This design was run with modified .lib files in place of the original ASAP7 PDK's. Gate delays, capacitances and power were changed (see the excerpt below), so these are not the results of the original ASAP7. The PDK's .lef, .gds and wire RC files are unchanged.

[src/rtl/sync_queue_two_bit_counter_if.sv]
// Fetch-side bundle: FIFO handshake plus predictor lookup/update signals.
// The slave modport is the sync_queue_two_bit_counter block; master is the fetch/execute side.
interface sync_queue_two_bit_counter_if #(
    parameter int DATA_SIZE = 96,
    parameter int ADDR_SIZE = 32
);
    logic                 kill;
    logic                 wready;
    logic                 wready_next;
    logic                 wvalid;
    logic [DATA_SIZE-1:0] wdata;
    logic                 rready;
    logic                 rvalid;
    logic [DATA_SIZE-1:0] rdata;
    logic [ADDR_SIZE-1:0] pc;
    logic [ADDR_SIZE-1:0] next_pc;
    logic                 upd_valid;
    logic [ADDR_SIZE-1:0] upd_pc;
    logic                 upd_taken;
    logic [ADDR_SIZE-1:0] upd_target;

    modport master (
        output kill, wvalid, wdata, rready, pc, upd_valid, upd_pc, upd_taken, upd_target,
        input  wready, wready_next, rvalid, rdata, next_pc
    );

    modport slave (
        input  kill, wvalid, wdata, rready, pc, upd_valid, upd_pc, upd_taken, upd_target,
        output wready, wready_next, rvalid, rdata, next_pc
    );
endinterface

[src/rtl/sync_queue_two_bit_counter.sv]
// First-word-fall-through fetch FIFO with kill, plus a two-bit-counter next-PC predictor.
// Define SYNC_QUEUE_TBC_TAG_EN to add per-entry PC tags so aliasing PCs stop sharing predictions.
module sync_queue_two_bit_counter #(
    parameter int DATA_SIZE  = 96,
    parameter int QUEUE_SIZE = 16,
    parameter int ADDR_SIZE  = 32,
    parameter int TABLE_LOG2 = 6
) (
    input logic                     clk,
    input logic                     rst,
    sync_queue_two_bit_counter_if.slave bus
);
    localparam int PTR_W   = $clog2(QUEUE_SIZE);
    localparam int CNT_W   = PTR_W + 1;
    localparam int ENTRIES = 1 << TABLE_LOG2;
    localparam logic [CNT_W-1:0] FULL_CNT = CNT_W'(QUEUE_SIZE);

    logic [DATA_SIZE-1:0] mem [QUEUE_SIZE];
    logic [PTR_W-1:0]     head;
    logic [PTR_W-1:0]     tail;
    logic [CNT_W-1:0]     count;
    logic [CNT_W-1:0]     count_next;
    logic                 do_write;
    logic                 do_read;

    // Full-queue writes are dropped even when a read frees a slot in the same cycle.
    always_comb begin
        bus.wready      = (count < FULL_CNT);
        bus.rvalid      = (count != '0);
        do_write        = bus.wvalid && bus.wready;
        do_read         = bus.rready && bus.rvalid;
        count_next      = count + CNT_W'(do_write) - CNT_W'(do_read);
        bus.wready_next = bus.kill || (count_next < FULL_CNT);
        bus.rdata       = bus.rvalid ? mem[head] : '0;
    end

    always_ff @(posedge clk) begin
        if (rst || bus.kill) begin
            head  <= '0;
            tail  <= '0;
            count <= '0;
        end else begin
            if (do_write) tail <= tail + PTR_W'(1);
            if (do_read)  head <= head + PTR_W'(1);
            count <= count_next;
        end
    end

    always_ff @(posedge clk) begin
        if (!rst && !bus.kill && do_write) mem[tail] <= bus.wdata;
    end

    logic [1:0]           ctr    [ENTRIES];
    logic [ADDR_SIZE-1:0] target [ENTRIES];
    logic [ENTRIES-1:0]   v;
    logic [TABLE_LOG2-1:0] idx;
    logic [TABLE_LOG2-1:0] uidx;
    logic                 predict_taken;
    logic [1:0]           upd_base;
    logic [1:0]           upd_ctr;
    logic                 unused_pc_bits;

`ifdef SYNC_QUEUE_TBC_TAG_EN
    localparam int TAG_W = ADDR_SIZE - TABLE_LOG2 - 2;
    logic [TAG_W-1:0] tag [ENTRIES];
    logic [TAG_W-1:0] pc_tag;
    logic [TAG_W-1:0] upd_tag;
`endif

    always_comb begin
        idx  = bus.pc[TABLE_LOG2+1:2];
        uidx = bus.upd_pc[TABLE_LOG2+1:2];
`ifdef SYNC_QUEUE_TBC_TAG_EN
        pc_tag        = bus.pc[ADDR_SIZE-1:TABLE_LOG2+2];
        upd_tag       = bus.upd_pc[ADDR_SIZE-1:TABLE_LOG2+2];
        predict_taken = v[idx] && ctr[idx][1] && (tag[idx] == pc_tag);
        // A different branch claiming this slot restarts from weakly not-taken.
        upd_base      = (tag[uidx] == upd_tag) ? ctr[uidx] : 2'b01;
`else
        predict_taken = v[idx] && ctr[idx][1];
        upd_base      = ctr[uidx];
`endif
        if (bus.upd_taken) upd_ctr = (upd_base == 2'b11) ? 2'b11 : upd_base + 2'd1;
        else               upd_ctr = (upd_base == 2'b00) ? 2'b00 : upd_base - 2'd1;
        bus.next_pc    = predict_taken ? target[idx] : bus.pc + ADDR_SIZE'(4);
        unused_pc_bits = ^{bus.pc, bus.upd_pc};
    end

    always_ff @(posedge clk) begin
        if (rst) begin
            for (int i = 0; i < ENTRIES; i++) begin
                ctr[i]    <= 2'b01;
                target[i] <= '0;
`ifdef SYNC_QUEUE_TBC_TAG_EN
                tag[i]    <= '0;
`endif
            end
            v <= '0;
        end else if (bus.upd_valid) begin
            ctr[uidx] <= upd_ctr;
            if (bus.upd_taken) begin
                target[uidx] <= bus.upd_target;
                v[uidx]      <= 1'b1;
            end
`ifdef SYNC_QUEUE_TBC_TAG_EN
            tag[uidx] <= upd_tag;
`endif
        end
    end
endmodule

[src/flat_wrapper.sv]
// flat-port wrapper written by rule: the top's interface ports become plain ports
module sync_queue_two_bit_counter_flat 
#(
    parameter int DATA_SIZE  = 96,
    parameter int QUEUE_SIZE = 16,
    parameter int ADDR_SIZE  = 32,
    parameter int TABLE_LOG2 = 6
)
  (clk, rst, bus_kill, bus_wvalid, bus_wdata, bus_rready, bus_pc, bus_upd_valid, bus_upd_pc, bus_upd_taken, bus_upd_target, bus_wready, bus_wready_next, bus_rvalid, bus_rdata, bus_next_pc);
  sync_queue_two_bit_counter_if #(.DATA_SIZE(DATA_SIZE), .ADDR_SIZE(ADDR_SIZE)) bus_i ();
  input logic clk;
  input logic rst;
  input wire logic [$bits(bus_i.kill)-1:0] bus_kill;
  input wire logic [$bits(bus_i.wvalid)-1:0] bus_wvalid;
  input wire logic [$bits(bus_i.wdata)-1:0] bus_wdata;
  input wire logic [$bits(bus_i.rready)-1:0] bus_rready;
  input wire logic [$bits(bus_i.pc)-1:0] bus_pc;
  input wire logic [$bits(bus_i.upd_valid)-1:0] bus_upd_valid;
  input wire logic [$bits(bus_i.upd_pc)-1:0] bus_upd_pc;
  input wire logic [$bits(bus_i.upd_taken)-1:0] bus_upd_taken;
  input wire logic [$bits(bus_i.upd_target)-1:0] bus_upd_target;
  output wire logic [$bits(bus_i.wready)-1:0] bus_wready;
  output wire logic [$bits(bus_i.wready_next)-1:0] bus_wready_next;
  output wire logic [$bits(bus_i.rvalid)-1:0] bus_rvalid;
  output wire logic [$bits(bus_i.rdata)-1:0] bus_rdata;
  output wire logic [$bits(bus_i.next_pc)-1:0] bus_next_pc;
  assign bus_i.kill = bus_kill;
  assign bus_i.wvalid = bus_wvalid;
  assign bus_i.wdata = bus_wdata;
  assign bus_i.rready = bus_rready;
  assign bus_i.pc = bus_pc;
  assign bus_i.upd_valid = bus_upd_valid;
  assign bus_i.upd_pc = bus_upd_pc;
  assign bus_i.upd_taken = bus_upd_taken;
  assign bus_i.upd_target = bus_upd_target;
  assign bus_wready = bus_i.wready;
  assign bus_wready_next = bus_i.wready_next;
  assign bus_rvalid = bus_i.rvalid;
  assign bus_rdata = bus_i.rdata;
  assign bus_next_pc = bus_i.next_pc;
  sync_queue_two_bit_counter #(.DATA_SIZE(DATA_SIZE), .QUEUE_SIZE(QUEUE_SIZE), .ADDR_SIZE(ADDR_SIZE), .TABLE_LOG2(TABLE_LOG2)) u_core (.clk(clk), .rst(rst), .bus(bus_i));
endmodule
[config.mk]
export PLATFORM = asap7
export DESIGN_NAME = sync_queue_two_bit_counter_flat
export DESIGN_NICKNAME = d
export VERILOG_FILES = /design/src/rtl/sync_queue_two_bit_counter_if.sv /design/src/rtl/sync_queue_two_bit_counter.sv /design/src/flat_wrapper.sv
export SDC_FILE = /design/constraint.sdc
export NUM_CORES = 2
export LEC_CHECK = 0
export ABC_AREA = 1
export BUFFER_PORTS_ARGS = -buffer_cell BUFx2_ASAP7_75t_R
export CORE_ASPECT_RATIO = 0.6
export CORE_MARGIN = 0.5
export CORE_UTILIZATION = 33
export CORNER = TC
export CTS_CLUSTER_DIAMETER = 5
export DETAILED_ROUTE_END_ITERATION = 8
export PLACE_DENSITY = 0.53
export SYNTH_ARGS = -nofsm -noshare
export SYNTH_HDL_FRONTEND = slang
export SYNTH_SLANG_ARGS = --single-unit
export TC_NLDM_LIB_FILES = /design/modified/asap7sc7p5t_AO_RVT_TT_nldm_211120.lib /design/modified/asap7sc7p5t_INVBUF_RVT_TT_nldm_220122.lib /design/modified/asap7sc7p5t_OA_RVT_TT_nldm_211120.lib /design/modified/asap7sc7p5t_SIMPLE_RVT_TT_nldm_211120.lib /design/modified/asap7sc7p5t_SEQ_RVT_TT_nldm_220123.lib
[constraint.sdc]
# times in ps, capacitances in fF
create_clock -name clk -period 430 [get_ports clk]
set_clock_uncertainty 15 [all_clocks]
set_input_delay 43 -clock clk [delete_from_list [all_inputs] [get_ports clk]]
set_output_delay 43 -clock clk [all_outputs]
set_load 1 [all_outputs]
[asap7_excerpts/config.mk]
# From asap7/config.mk (excerpt)
# The design's config.mk overrides what is set with ?=.
export DONT_USE_CELLS          = *x1p*_ASAP7* *xp*_ASAP7*
export DONT_USE_CELLS          += SDF* ICG*
export IO_PLACER_H             ?= M4
export IO_PLACER_V             ?= M5
export PLACE_DENSITY ?= 0.60
export MIN_ROUTING_LAYER       ?= M2
export MIN_CLK_ROUTING_LAYER   ?= M4
export MAX_ROUTING_LAYER       ?= M7
[asap7_excerpts/tech.lef]
# From asap7/lef/asap7_tech_1x_201209.lef (excerpt)
LAYER M2
  TYPE ROUTING ;
  DIRECTION HORIZONTAL ;
  WIDTH 0.018 ;
  PITCH 0.045 0.036 ;
END M2
LAYER M3
  TYPE ROUTING ;
  DIRECTION VERTICAL ;
  PITCH 0.036 ;
  WIDTH 0.018 ;
END M3
LAYER M4
  TYPE ROUTING ;
  DIRECTION HORIZONTAL ;
  PITCH 0.048 ;
  WIDTH 0.024 ;
END M4
LAYER M5
  TYPE ROUTING ;
  DIRECTION VERTICAL ;
  PITCH 0.048 ;
  WIDTH 0.024 ;
END M5
LAYER M6
  TYPE ROUTING ;
  DIRECTION HORIZONTAL ;
  PITCH 0.064 ;
  WIDTH 0.032 ;
END M6
LAYER M7
  TYPE ROUTING ;
  DIRECTION VERTICAL ;
  PITCH 0.064 ;
  WIDTH 0.032 ;
  TYPE ROUTING ;
  DIRECTION VERTICAL ;
END M7
# From asap7/lef/asap7sc7p5t_28_R_1x_220121a.lef (excerpt)
SITE asap7sc7p5t
  CLASS CORE ;
  SIZE 0.054 BY 0.270 ;
END asap7sc7p5t
[asap7_excerpts/setRC.tcl]
# From asap7/setRC.tcl (excerpt)
# Resistance in kohm and capacitance in fF, per um of wire. Final timing uses extracted values instead.
set_layer_rc -layer M2 -resistance 4.62311E-02 -capacitance 1.84542E-01
set_layer_rc -layer M3 -resistance 3.63251E-02 -capacitance 1.53955E-01
set_layer_rc -layer M4 -resistance 2.03083E-02 -capacitance 1.89434E-01
set_layer_rc -layer M5 -resistance 1.93005E-02 -capacitance 1.71593E-01
set_layer_rc -layer M6 -resistance 1.18619E-02 -capacitance 1.76146E-01
set_layer_rc -layer M7 -resistance 1.25311E-02 -capacitance 1.47030E-01
set_wire_rc -signal -resistance 3.23151E-02 -capacitance 1.73323E-01
set_wire_rc -clock -resistance 5.13971E-02 -capacitance 1.44549E-01
[asap7_excerpts/modified/cells.lib]
/* modified .lib: these are not the original PDK's values */
/* Excerpt of the modified library that the flow read. Cells: for some kinds of gate, the type with
   the most total area after synthesis. It also covers part of the worst setup path after synthesis.
   Some of that path's arcs have their delay table, with only the index points near the path's slews
   and loads. Where several tables fit an arc's edges, the slowest sets its delay; tables that set
   no delay on this path are left out. Further tables are examples, with their first few index
   points only. Units and nominal conditions, the same in each file, are given once. Everything else
   is left out. */
/* /design/modified/asap7sc7p5t_AO_RVT_TT_nldm_211120.lib (modified) */
library (asap7sc7p5t_AO_RVT_TT_nldm_211120) {
  delay_model : table_lookup;
  capacitive_load_unit (1,ff);
  leakage_power_unit : "1pW";
  time_unit : "1ps";
  voltage_unit : "1V";
  input_threshold_pct_fall : 50;
  input_threshold_pct_rise : 50;
  nom_voltage : 0.7;
  output_threshold_pct_fall : 50;
  output_threshold_pct_rise : 50;
  slew_lower_threshold_pct_fall : 10;
  slew_lower_threshold_pct_rise : 10;
  slew_upper_threshold_pct_fall : 90;
  slew_upper_threshold_pct_rise : 90;
  lu_table_template (delay_template_7x7_x1) {
    variable_1 : input_net_transition;
    variable_2 : total_output_net_capacitance;
  }
  power_lut_template (power_template_7x7_x1) {
    variable_1 : input_transition_time;
    variable_2 : total_output_net_capacitance;
  }
  cell (AO21x1_ASAP7_75t_R) {
    area : 0.08748;
    leakage_power () {
      value : 97.0664;
    }
    pin (Y) {
      direction : output;
      function : "(A1 * A2) + (B)";
      max_capacitance : 46.08;
      timing () {
        related_pin : "A1";
        timing_sense : positive_unate;
        timing_type : combinational;
        cell_rise (delay_template_7x7_x1) {
          index_1 ("5, 10");
          index_2 ("0.72, 1.44, 2.88");
          values ( \
            "14.9774, 17.917, 23.2587", \
            "15.9726, 18.9108, 24.2476" \
          );
        }
      }
      internal_power () {
        related_pin : "B";
        when : "(!A1 * !A2)";
        rise_power (power_template_7x7_x1) {
          index_1 ("5, 10");
          index_2 ("0.72, 1.44, 2.88");
          values ( \
            "0.0929862, 0.0967159, 0.0997694", \
            "0.089159, 0.092678, 0.0958438" \
          );
        }
      }
    }
    pin (A1) {
      direction : input;
      capacitance : 0.706152;
      rise_capacitance : 0.706152;
      fall_capacitance : 0.695298;
    }
    pin (A2) {
      direction : input;
      capacitance : 0.723925;
      rise_capacitance : 0.723925;
      fall_capacitance : 0.723405;
    }
    pin (B) {
      direction : input;
      capacitance : 0.724836;
      rise_capacitance : 0.716928;
      fall_capacitance : 0.724836;
    }
  }
}
/* /design/modified/asap7sc7p5t_INVBUF_RVT_TT_nldm_220122.lib (modified) */
library (asap7sc7p5t_INVBUF_RVT_TT_nldm_211120) {
  lu_table_template (delay_template_7x7_x1) {
    variable_1 : input_net_transition;
    variable_2 : total_output_net_capacitance;
  }
  cell (BUFx2_ASAP7_75t_R) {
    area : 0.0729;
    leakage_power () {
      value : 109.141;
    }
    pin (Y) {
      direction : output;
      function : "A";
      max_capacitance : 92.16;
    }
    pin (A) {
      direction : input;
      capacitance : 0.566336;
      rise_capacitance : 0.566336;
      fall_capacitance : 0.566284;
    }
  }
  cell (BUFx3_ASAP7_75t_R) {
    area : 0.08748;
    pin (Y) {
      direction : output;
      function : "A";
      max_capacitance : 92.16;
      timing () {
        related_pin : "A";
        timing_sense : positive_unate;
        timing_type : combinational;
        cell_fall (delay_template_7x7_x1) {
          index_1 ("5, 10");
          index_2 ("1.44, 2.88, 5.76");
          values ( \
            "14.31, 16.2254, 19.4578", \
            "15.7663, 17.6871, 20.9183" \
          );
        }
      }
    }
    pin (A) {
      direction : input;
      capacitance : 0.667365;
      rise_capacitance : 0.667365;
      fall_capacitance : 0.66734;
    }
  }
  cell (INVx1_ASAP7_75t_R) {
    area : 0.04374;
    leakage_power () {
      value : 51.1588;
    }
    pin (Y) {
      direction : output;
      function : "!A";
      max_capacitance : 46.08;
      timing () {
        related_pin : "A";
        timing_sense : negative_unate;
        timing_type : combinational;
        cell_rise (delay_template_7x7_x1) {
          index_1 ("5, 10, 20");
          index_2 ("1.44, 2.88");
          values ( \
            "5.01904, 7.94351", \
            "5.92411, 8.82958", \
            "7.78699, 10.7939" \
          );
        }
      }
    }
    pin (A) {
      direction : input;
      capacitance : 0.626127;
      rise_capacitance : 0.626127;
      fall_capacitance : 0.625843;
    }
  }
}
/* /design/modified/asap7sc7p5t_OA_RVT_TT_nldm_211120.lib (modified) */
library (asap7sc7p5t_OA_RVT_TT_nldm_211120) {
  lu_table_template (delay_template_7x7_x1) {
    variable_1 : input_net_transition;
    variable_2 : total_output_net_capacitance;
  }
  cell (OA21x2_ASAP7_75t_R) {
    area : 0.10206;
    leakage_power () {
      value : 126.254;
    }
    pin (Y) {
      direction : output;
      function : "(A1 * B) + (A2 * B)";
      max_capacitance : 92.16;
      timing () {
        related_pin : "B";
        timing_sense : positive_unate;
        timing_type : combinational;
        when : "(A1 * !A2)";
        cell_rise (delay_template_7x7_x1) {
          index_1 ("20, 40, 80, 160");
          index_2 ("1.44, 2.88, 5.76");
          values ( \
            "20.1859, 23.122, 28.2271", \
            "23.4362, 26.4079, 31.5578", \
            "28.3142, 31.3668, 36.5744", \
            "35.1299, 38.3272, 43.6612" \
          );
        }
      }
    }
    pin (A1) {
      direction : input;
      capacitance : 0.765464;
      rise_capacitance : 0.75506;
      fall_capacitance : 0.765464;
    }
    pin (A2) {
      direction : input;
      capacitance : 0.80715;
      rise_capacitance : 0.805815;
      fall_capacitance : 0.80715;
    }
    pin (B) {
      direction : input;
      capacitance : 0.790263;
      rise_capacitance : 0.790263;
      fall_capacitance : 0.779853;
    }
  }
}
/* /design/modified/asap7sc7p5t_SIMPLE_RVT_TT_nldm_211120.lib (modified) */
library (asap7sc7p5t_SIMPLE_RVT_TT_nldm_211120) {
  lu_table_template (delay_template_7x7_x1) {
    variable_1 : input_net_transition;
    variable_2 : total_output_net_capacitance;
  }
  power_lut_template (power_template_7x7_x1) {
    variable_1 : input_transition_time;
    variable_2 : total_output_net_capacitance;
  }
  cell (AND2x2_ASAP7_75t_R) {
    area : 0.08748;
    pin (Y) {
      direction : output;
      function : "(A * B)";
      max_capacitance : 92.16;
      timing () {
        related_pin : "A";
        timing_sense : positive_unate;
        timing_type : combinational;
        cell_rise (delay_template_7x7_x1) {
          index_1 ("5, 10, 20");
          index_2 ("1.44, 2.88");
          values ( \
            "10.5957, 12.5495", \
            "11.2561, 13.2041", \
            "12.5149, 14.4595" \
          );
        }
      }
    }
    pin (A) {
      direction : input;
      capacitance : 0.526825;
      rise_capacitance : 0.526825;
      fall_capacitance : 0.512412;
    }
    pin (B) {
      direction : input;
      capacitance : 0.573691;
      rise_capacitance : 0.573367;
      fall_capacitance : 0.573691;
    }
  }
  cell (AND3x1_ASAP7_75t_R) {
    area : 0.08748;
    leakage_power () {
      value : 65.494;
    }
    pin (Y) {
      direction : output;
      function : "(A * B * C)";
      max_capacitance : 46.08;
    }
    pin (A) {
      direction : input;
      capacitance : 0.642833;
      rise_capacitance : 0.642121;
      fall_capacitance : 0.642833;
    }
    pin (B) {
      direction : input;
      capacitance : 0.602786;
      rise_capacitance : 0.602786;
      fall_capacitance : 0.5898;
    }
    pin (C) {
      direction : input;
      capacitance : 0.601996;
      rise_capacitance : 0.601996;
      fall_capacitance : 0.587812;
    }
  }
  cell (FAx1_ASAP7_75t_R) {
    area : 0.20412;
    leakage_power () {
      value : 133.679;
    }
    pin (CON) {
      direction : output;
      function : "(!A * !B) + (!A * !CI) + (!B * !CI)";
      max_capacitance : 46.08;
      timing () {
        related_pin : "A";
        timing_sense : negative_unate;
        timing_type : combinational;
        cell_rise (delay_template_7x7_x1) {
          index_1 ("5, 10, 20");
          index_2 ("0.72, 1.44, 2.88");
          values ( \
            "16.3206, 21.1082, 30.631", \
            "17.6801, 22.5133, 32.0245", \
            "20.1126, 24.9399, 34.4889" \
          );
        }
      }
    }
    pin (SN) {
      direction : output;
      function : "(A * B * !CI) + (A * !B * CI) + (!A * B * CI) + (!A * !B * !CI)";
      max_capacitance : 46.08;
    }
    pin (A) {
      direction : input;
      capacitance : 1.80869;
      rise_capacitance : 1.80506;
      fall_capacitance : 1.80869;
    }
    pin (B) {
      direction : input;
      capacitance : 1.97674;
      rise_capacitance : 1.9759;
      fall_capacitance : 1.97674;
    }
    pin (CI) {
      direction : input;
      capacitance : 1.47952;
      rise_capacitance : 1.47738;
      fall_capacitance : 1.47952;
    }
  }
  cell (NAND2x1_ASAP7_75t_R) {
    area : 0.08748;
    leakage_power () {
      value : 109.483;
    }
    pin (Y) {
      direction : output;
      function : "(!A) + (!B)";
      max_capacitance : 46.08;
      timing () {
        related_pin : "A";
        timing_sense : negative_unate;
        timing_type : combinational;
        cell_rise (delay_template_7x7_x1) {
          index_1 ("5, 10, 20");
          index_2 ("0.72, 1.44, 2.88");
          values ( \
            "6.01872, 7.73795, 11.0912", \
            "7.01365, 8.78932, 12.1314", \
            "9.13541, 10.8776, 14.2611" \
          );
        }
      }
    }
    pin (A) {
      direction : input;
      capacitance : 1.25753;
      rise_capacitance : 1.25753;
      fall_capacitance : 1.21154;
    }
    pin (B) {
      direction : input;
      capacitance : 1.25772;
      rise_capacitance : 1.25583;
      fall_capacitance : 1.25772;
    }
  }
  cell (NOR2x1_ASAP7_75t_R) {
    area : 0.08748;
    leakage_power () {
      value : 79.6009;
    }
    pin (Y) {
      direction : output;
      function : "(!A * !B)";
      max_capacitance : 46.08;
      internal_power () {
        related_pin : "B";
        rise_power (power_template_7x7_x1) {
          index_1 ("5, 10, 20");
          index_2 ("0.72, 1.44, 2.88");
          values ( \
            "0.314752, 0.32092, 0.325353", \
            "0.304773, 0.314265, 0.316898", \
            "0.297921, 0.302979, 0.308598" \
          );
        }
      }
    }
    pin (A) {
      direction : input;
      capacitance : 1.17159;
      rise_capacitance : 1.12758;
      fall_capacitance : 1.17159;
    }
    pin (B) {
      direction : input;
      capacitance : 1.1901;
      rise_capacitance : 1.1901;
      fall_capacitance : 1.18721;
    }
  }
  cell (NOR3x1_ASAP7_75t_R) {
    area : 0.16038;
    pin (Y) {
      direction : output;
      function : "(!A * !B * !C)";
      max_capacitance : 46.08;
      timing () {
        related_pin : "A";
        timing_sense : negative_unate;
        timing_type : combinational;
        cell_rise (delay_template_7x7_x1) {
          index_1 ("5, 10, 20, 40");
          index_2 ("1.44, 2.88");
          values ( \
            "6.07555, 8.97735", \
            "6.79035, 9.6706", \
            "8.21905, 11.1116", \
            "10.257, 13.9461" \
          );
        }
      }
    }
    pin (A) {
      direction : input;
      capacitance : 1.53953;
      rise_capacitance : 1.53953;
      fall_capacitance : 1.53593;
    }
    pin (B) {
      direction : input;
      capacitance : 1.49551;
      rise_capacitance : 1.43555;
      fall_capacitance : 1.49551;
    }
    pin (C) {
      direction : input;
      capacitance : 1.44518;
      rise_capacitance : 1.3789;
      fall_capacitance : 1.44518;
    }
  }
  cell (OR3x1_ASAP7_75t_R) {
    area : 0.08748;
    leakage_power () {
      value : 65.1991;
    }
    pin (Y) {
      direction : output;
      function : "(A) + (B) + (C)";
      max_capacitance : 46.08;
      timing () {
        related_pin : "A";
        timing_sense : positive_unate;
        timing_type : combinational;
        cell_rise (delay_template_7x7_x1) {
          index_1 ("5, 10, 20");
          index_2 ("0.72, 1.44");
          values ( \
            "8.7811, 10.8009", \
            "9.88706, 11.903", \
            "11.7846, 13.8054" \
          );
        }
      }
    }
    pin (A) {
      direction : input;
      capacitance : 0.627;
      rise_capacitance : 0.627;
      fall_capacitance : 0.624777;
    }
    pin (B) {
      direction : input;
      capacitance : 0.586246;
      rise_capacitance : 0.574248;
      fall_capacitance : 0.586246;
    }
    pin (C) {
      direction : input;
      capacitance : 0.586549;
      rise_capacitance : 0.573431;
      fall_capacitance : 0.586549;
    }
  }
  cell (XOR2x2_ASAP7_75t_R) {
    area : 0.16038;
    leakage_power () {
      value : 162.721;
    }
    pin (Y) {
      direction : output;
      function : "(A * !B) + (!A * B)";
      max_capacitance : 92.16;
      timing () {
        related_pin : "A";
        timing_sense : positive_unate;
        timing_type : combinational;
        when : "!B";
        cell_rise (delay_template_7x7_x1) {
          index_1 ("5, 10");
          index_2 ("1.44, 2.88, 5.76");
          values ( \
            "14.3343, 16.7654, 20.9318", \
            "15.085, 17.5144, 21.6807" \
          );
        }
      }
    }
    pin (A) {
      direction : input;
      capacitance : 1.16025;
      rise_capacitance : 1.05733;
      fall_capacitance : 1.16025;
    }
    pin (B) {
      direction : input;
      capacitance : 1.22476;
      rise_capacitance : 1.22476;
      fall_capacitance : 1.21506;
    }
  }
}
/* /design/modified/asap7sc7p5t_SEQ_RVT_TT_nldm_220123.lib (modified) */
library (asap7sc7p5t_SEQ_RVT_TT_nldm_220123) {
  lu_table_template (delay_template_7x7) {
    variable_1 : input_net_transition;
    variable_2 : total_output_net_capacitance;
  }
  power_lut_template (passive_power_template_7x1) {
    variable_1 : input_transition_time;
  }
  cell (DFFHQNx1_ASAP7_75t_R) {
    area : 0.2916;
    leakage_power () {
      value : 186.087;
    }
    pin (QN) {
      direction : output;
      function : "IQN";
      max_capacitance : 46.08;
      timing () {
        related_pin : "CLK";
        timing_sense : non_unate;
        timing_type : rising_edge;
        cell_rise (delay_template_7x7) {
          index_1 ("5, 10, 20");
          index_2 ("0.72, 1.44, 2.88");
          values ( \
            "29.0691, 32.0903, 37.0108", \
            "30.139, 33.1636, 38.0852", \
            "32.1592, 35.1846, 40.1057" \
          );
        }
      }
    }
    pin (CLK) {
      direction : input;
      capacitance : 0.484231;
      rise_capacitance : 0.483956;
      fall_capacitance : 0.484231;
      internal_power () {
        when : "(!D * !QN)";
        fall_power (passive_power_template_7x1) {
          index_1 ("5, 10");
          values ( \
            "0.734511, 0.730118" \
          );
        }
      }
    }
    pin (D) {
      direction : input;
      capacitance : 0.569998;
      rise_capacitance : 0.569998;
      fall_capacitance : 0.56682;
    }
    ff (IQN,IQNN) {
      clocked_on : "CLK";
      next_state : "!D";
    }
  }
}
# results with the modified .lib
Cells and area after synthesis, for the excerpt's cell types
{ "synth_cell_usage": {"columns": ["lib_cell", "n", "area_um2"], "rows": [
  ["DFFHQNx1", 3793, 1106.039],
  ["NOR2x1", 2546, 222.724],
  ["AO21x1", 2297, 200.942],
  ["INVx1", 3988, 174.435],
  ["NOR3x1", 1011, 162.144],
  ["BUFx2", 1350, 98.415],
  ["OA21x2", 883, 90.119],
  ["NAND2x1", 930, 81.356],
  ["AND3x1", 779, 68.147],
  ["OR3x1", 664, 58.087],
  ["BUFx3", 379, 33.155],
  ["AND2x2", 142, 12.422],
  ["XOR2x2", 15, 2.406],
  ["FAx1", 1, 0.204],
  ["other types (26)", 3328, 454.284],
  ["all cells", 22106, 2764.878]
]} }

Worst setup path after synthesis, arc by arc
OpenSTA, ideal clock, no wires.
{ "synth_launch": {"path_type": "input port to output port", "input_arrival_ps": 43.0} }
{ "synth_arcs": {"columns": ["lib_cell", "arc", "edges", "input_slew_ps", "fanout", "load_cap_fF", "cell_delay_ps", "out_arrival_ps"], "rows": [
  ["BUFx3", "A->Y", "fall->fall", 0.0, 6, 4.19, 16.2, 59.2],
  ["INVx1", "A->Y", "fall->rise", 12.1, 3, 2.10, 7.7, 66.9],
  ["BUFx3", "A->Y", "rise->rise", 10.9, 10, 8.54, 23.9, 90.8],
  ["BUFx3", "A->Y", "rise->rise", 24.9, 10, 6.37, 25.0, 115.9],
  ["BUFx2", "A->Y", "rise->rise", 19.8, 10, 10.60, 35.4, 151.2],
  ["OA21x2", "B->Y", "rise->rise", 42.8, 1, 0.60, 22.1, 173.3],
  ["AND3x1", "B->Y", "rise->rise", 7.5, 1, 1.54, 15.0, 188.3],
  ["NOR3x1", "A->Y", "rise->fall", 10.7, 1, 1.54, 6.6, 194.9],
  ["NOR3x1", "A->Y", "fall->rise", 13.7, 1, 1.54, 7.5, 202.4],
  ["NOR3x1", "A->Y", "rise->fall", 12.1, 1, 1.19, 6.3, 208.7],
  ["NOR2x1", "B->Y", "fall->rise", 10.5, 1, 0.53, 4.5, 213.2],
  ["AND2x2", "A->Y", "rise->rise", 5.1, 1, 2.40, 11.9, 225.1],
  ["NOR2x2", "B->Y", "rise->fall", 8.7, 1, 1.00, 4.0, 229.1]
]} }
{ "synth_path_end": {"t_arrival_ps": 229.1, "t_required_ps": 372.0, "setup_slack_ps": 142.9} }

# results with the modified .lib
==> metrics.md <==
| Metric | Value |
|---|---|
| Net Count, Synth | 22300 |
| Sink Count | 3793 |
| Period utilization | 125% |
| Buf/Inv on CP | 5 |
| Clock-pin slew on the worst setup and hold paths | 10 ps |
| Total power | 38400 uW |
| CTS tree | done |
| Layout area overhead | 15.3% |
| Nets | 23800 |
| M3 WL | 35800 um |
| Crit Path Class | reg2out |
| MaxCap Viol Count | 0 |
| CP max FO | 69 |
| CTS max path bufs | 5 |
| Die ar. | 8570 sq um |
| Die height | 71.9 um |
| IO Count | 330 |
| Skew-Pair Late Insertion Delay | 155 ps |
| Number of vias per cell | 8.44 |
| Setup-failing EPs final | 102 |
| Routability cong. | 0.608 |
| Synth cell types | 40 |
| Worst path most repeated cell | AOI21x1 |
| Gr usage total | 12.2% |
| Row count | 262 |
| Starting Density | 33.1% |
| Wire length on M2 | 39800 um |
| Htree depth | 5 |
| ANT cells | 0 |
| Wirelength per Cell | 3.67 um |
| GRT overflow | 0 |
| Setup WS post-layout | -108 ps |
| Core Area | 8350 sq um |
| Critical-path top delay cell | AO21x1 |
| Seq/Total Area, Yosys | 40.0% |
| Vias in the first global route | 175000 |
| Status | complete, but fails checks |
| Max-slew violation count | 0 |
| Min-delay worst type | reg2reg |
| Post-Route WL | 91800 um |
| Max incr delay on CP | 52 ps |
| Yosys warns | 1 |
| Slew HR | 12.2% |
| DRC | 0 |
| Fmax | 1.86 GHz |
| Peak supply drop | 6280 uV |
| Final Hold Vio Count | 0 |
| Largest net degree at the start of global routing | 71 |
| CTS Root Cell | BUFx24 |
| Crit end category | primary output |
| Total leakage power | 2.63 uW |
| Startpoint Class | register |
| Slew @ Worst Pin | 281 ps |
| Synth Cell Area | 2760 sq um |
| Critical path's top delay family | compound AO/OA/AOI/OAI gates |
| Final ANT Viol Nets | 0 |
| First-pass GRT wire length | 124000 um |
| Setup TNS | -5538 ps |
| Post-synthesis async set-or-reset flop share | 0% |
| Cell Pwr Density | 12000 nW/um^2 |
| Data required time of the worst path | 372 ps |
| Drt pass-1 iters | 6 |
| Cts bufs inserted | 444 |
| Failing checks | negative setup slack |
| Synth Area per Inst | 0.125 sq um |
| Final HPWL DP | 60900 um |
| Initial DRC Count | 3904 |
| Unrepaired setup endpoints after global routing | yes |
| Chip width | 119 um |
| WP data arrival | 480 ps |
| DR vias | 211000 |
| Synthesized instance count | 22100 |
| FF+latch count, synth | 3793 |
| Critical Path, Cell by Cell | BUFx6f, INVx8, BUFx3, BUFx16f, AO21x1, AOI21x1, OA21x2, OAI21x1, AOI21x1, BUFx2 |
| Share of cells above drive strength 1 | 22.8% |
| PortBufs | 303 |
| Most used flip-flop cell after synthesis | DFFHQNx1 |
| Fill cells | 38700 |
| DR WL M4 | 14500 um |
| Final min period | 538 ps |
## flip-flops by register name (all words and copies together) (netlist names), named ones only
register       flops
u_core.target   2048
u_core.tail        4
u_core.head        4
u_core.count       5
u_core.mem      1536
u_core.v          64
u_core.ctr       128
## worst paths after layout
kind	startpoint	end	slack [ps]	depth (start not counted)
max	register	bus_rdata[29]	-108	10
min	u_core.target[46][22]$_SDFFCE_PN0P_	u_core.target[46][22]$_SDFFCE_PN0P_	23	3
max reg2reg	u_core.tail[2]$_SDFFE_PP0P_	u_core.mem[12][69]$_DFFE_PP_	86	7
min reg2reg	u_core.target[46][22]$_SDFFCE_PN0P_	u_core.target[46][22]$_SDFFCE_PN0P_	23	3
## routing by layer
metal,up-vias,GRT usage (%),share of wire (%)
M7,-,0,0
M6,2,0.145,0.14
M5,44,1.47,1.8
M4,1446,6.31,16
M3,15400,19.8,39
M2,120000,33.0,43
M1,74400,-,-
## report_power, final
part	switching (uW)	internal [uW]	leakage, uW
Clock	5490	14800	0.326
Sequential	191	13900	0.666
Combinational	2340	1600	1.64
Total	8020	30400	2.63
## final cells by class
cell class	count	area, sq um	area share (%)
multi-input combinational	12300	1310	41.2
timing repair inverter	3	0.321	0.0101
clock buffer	634	235	7.36
inverter	3992	176	5.51
clock inverter	172	30.2	0.948
timing repair buffer	3051	295	9.26
tap	1052	30.7	0.963
sequential	3793	1110	34.7
## synthesized netlist by cell type, types with 14 or more instances
cell	count	area share [%]
AND2x2	142	0.45
AND3x1	779	2.5
AND4x1	48	0.18
AO21x1	2297	7.3
AOI21x1	641	2.7
AOI221x1	47	0.35
AOI22x1	1158	6.1
BUFx12f	19	0.18
BUFx2	1350	3.6
BUFx3	379	1.2
BUFx4	19	0.070
BUFx4f	98	0.41
BUFx5	110	0.46
BUFx6f	53	0.28
DFFHQNx1	3793	40
INVx1	3988	6.3
NAND2x1	930	2.9
NAND3x1	28	0.16
NOR2x1	2546	8.1
NOR2x2	21	0.11
NOR3x1	1011	5.9
OA211x2	113	0.48
OA21x2	883	3.3
OA22x2	374	2.0
OAI21x1	177	0.75
OAI22x1	391	2.1
OR3x1	664	2.1
XNOR2x2	14	0.081
XOR2x2	15	0.087
## tightest hold or removal path: stages, from the launching register on
cell and delay (ps):
DFFHQNx1 29, INVx1 5, AOI22x1 8, INVx1 4
## cells in the final DEF (no fill, tap or decap), drive strengths merged, types with 47 or more instances in the layout
cell     synthesis  final
OA21           883    883
OA22           374    374
OA211          113    113
NOR2          2567   2567
CKINVDC          0     60
NOR3          1013   1013
AND2           143    143
AOI22         1158   1158
INV           3992   4107
AOI221          47     47
OAI22          391    391
AO21          2297   2297
DFFHQN        3793   3793
AND4            48     48
AND3           779    779
NAND2          932    932
OR3            664    664
OAI21          177    177
AOI21          641    641
BUF           2028   3685
## cell families (layout without fill, tap and decap cells)
group           Yosys count  in the layout  share of synthesized area, %
compound gates         6082           6082                          24.9
xor+xnor                 29             29                         0.168
fa+ha+maj                 1              1                       0.00738
buf+inv                6020           7852                          12.5
flops                  3793           3793                          40.0
simple gates           6181           6181                          22.4
## through the flow
| stage | setup slack [ps] | cell area, sq um | utilization [%] | std cells | hold WS, ps |
|---|---|---|---|---|---|
| after floorplan | 143 | 2760 | - | 22100 | 22.1 |
| after global placement | 7.75 | 2770 | 33.2 | 22500 | 22.9 |
| after detailed placement | 6.11 | 2770 | 33.2 | 22500 | 22.8 |
| after CTS | -119 | 3160 | 37.9 | 24900 | 0.0799 |
| after global routing | -129 | 3190 | 38.1 | 25000 | 24.3 |
| final | -108 | 3190 | 38.1 | 25000 | 23.3 |
## repair_timing
item,in CTS,in global routing
hold endpoints to repair,3790,0
pin swaps,36,115
gates cloned,14,37
hold buffers,1552,0
setup endpoints to repair,129,125
setup buffers,25,78
Note: power is estimated with default switching activity, not from simulation.
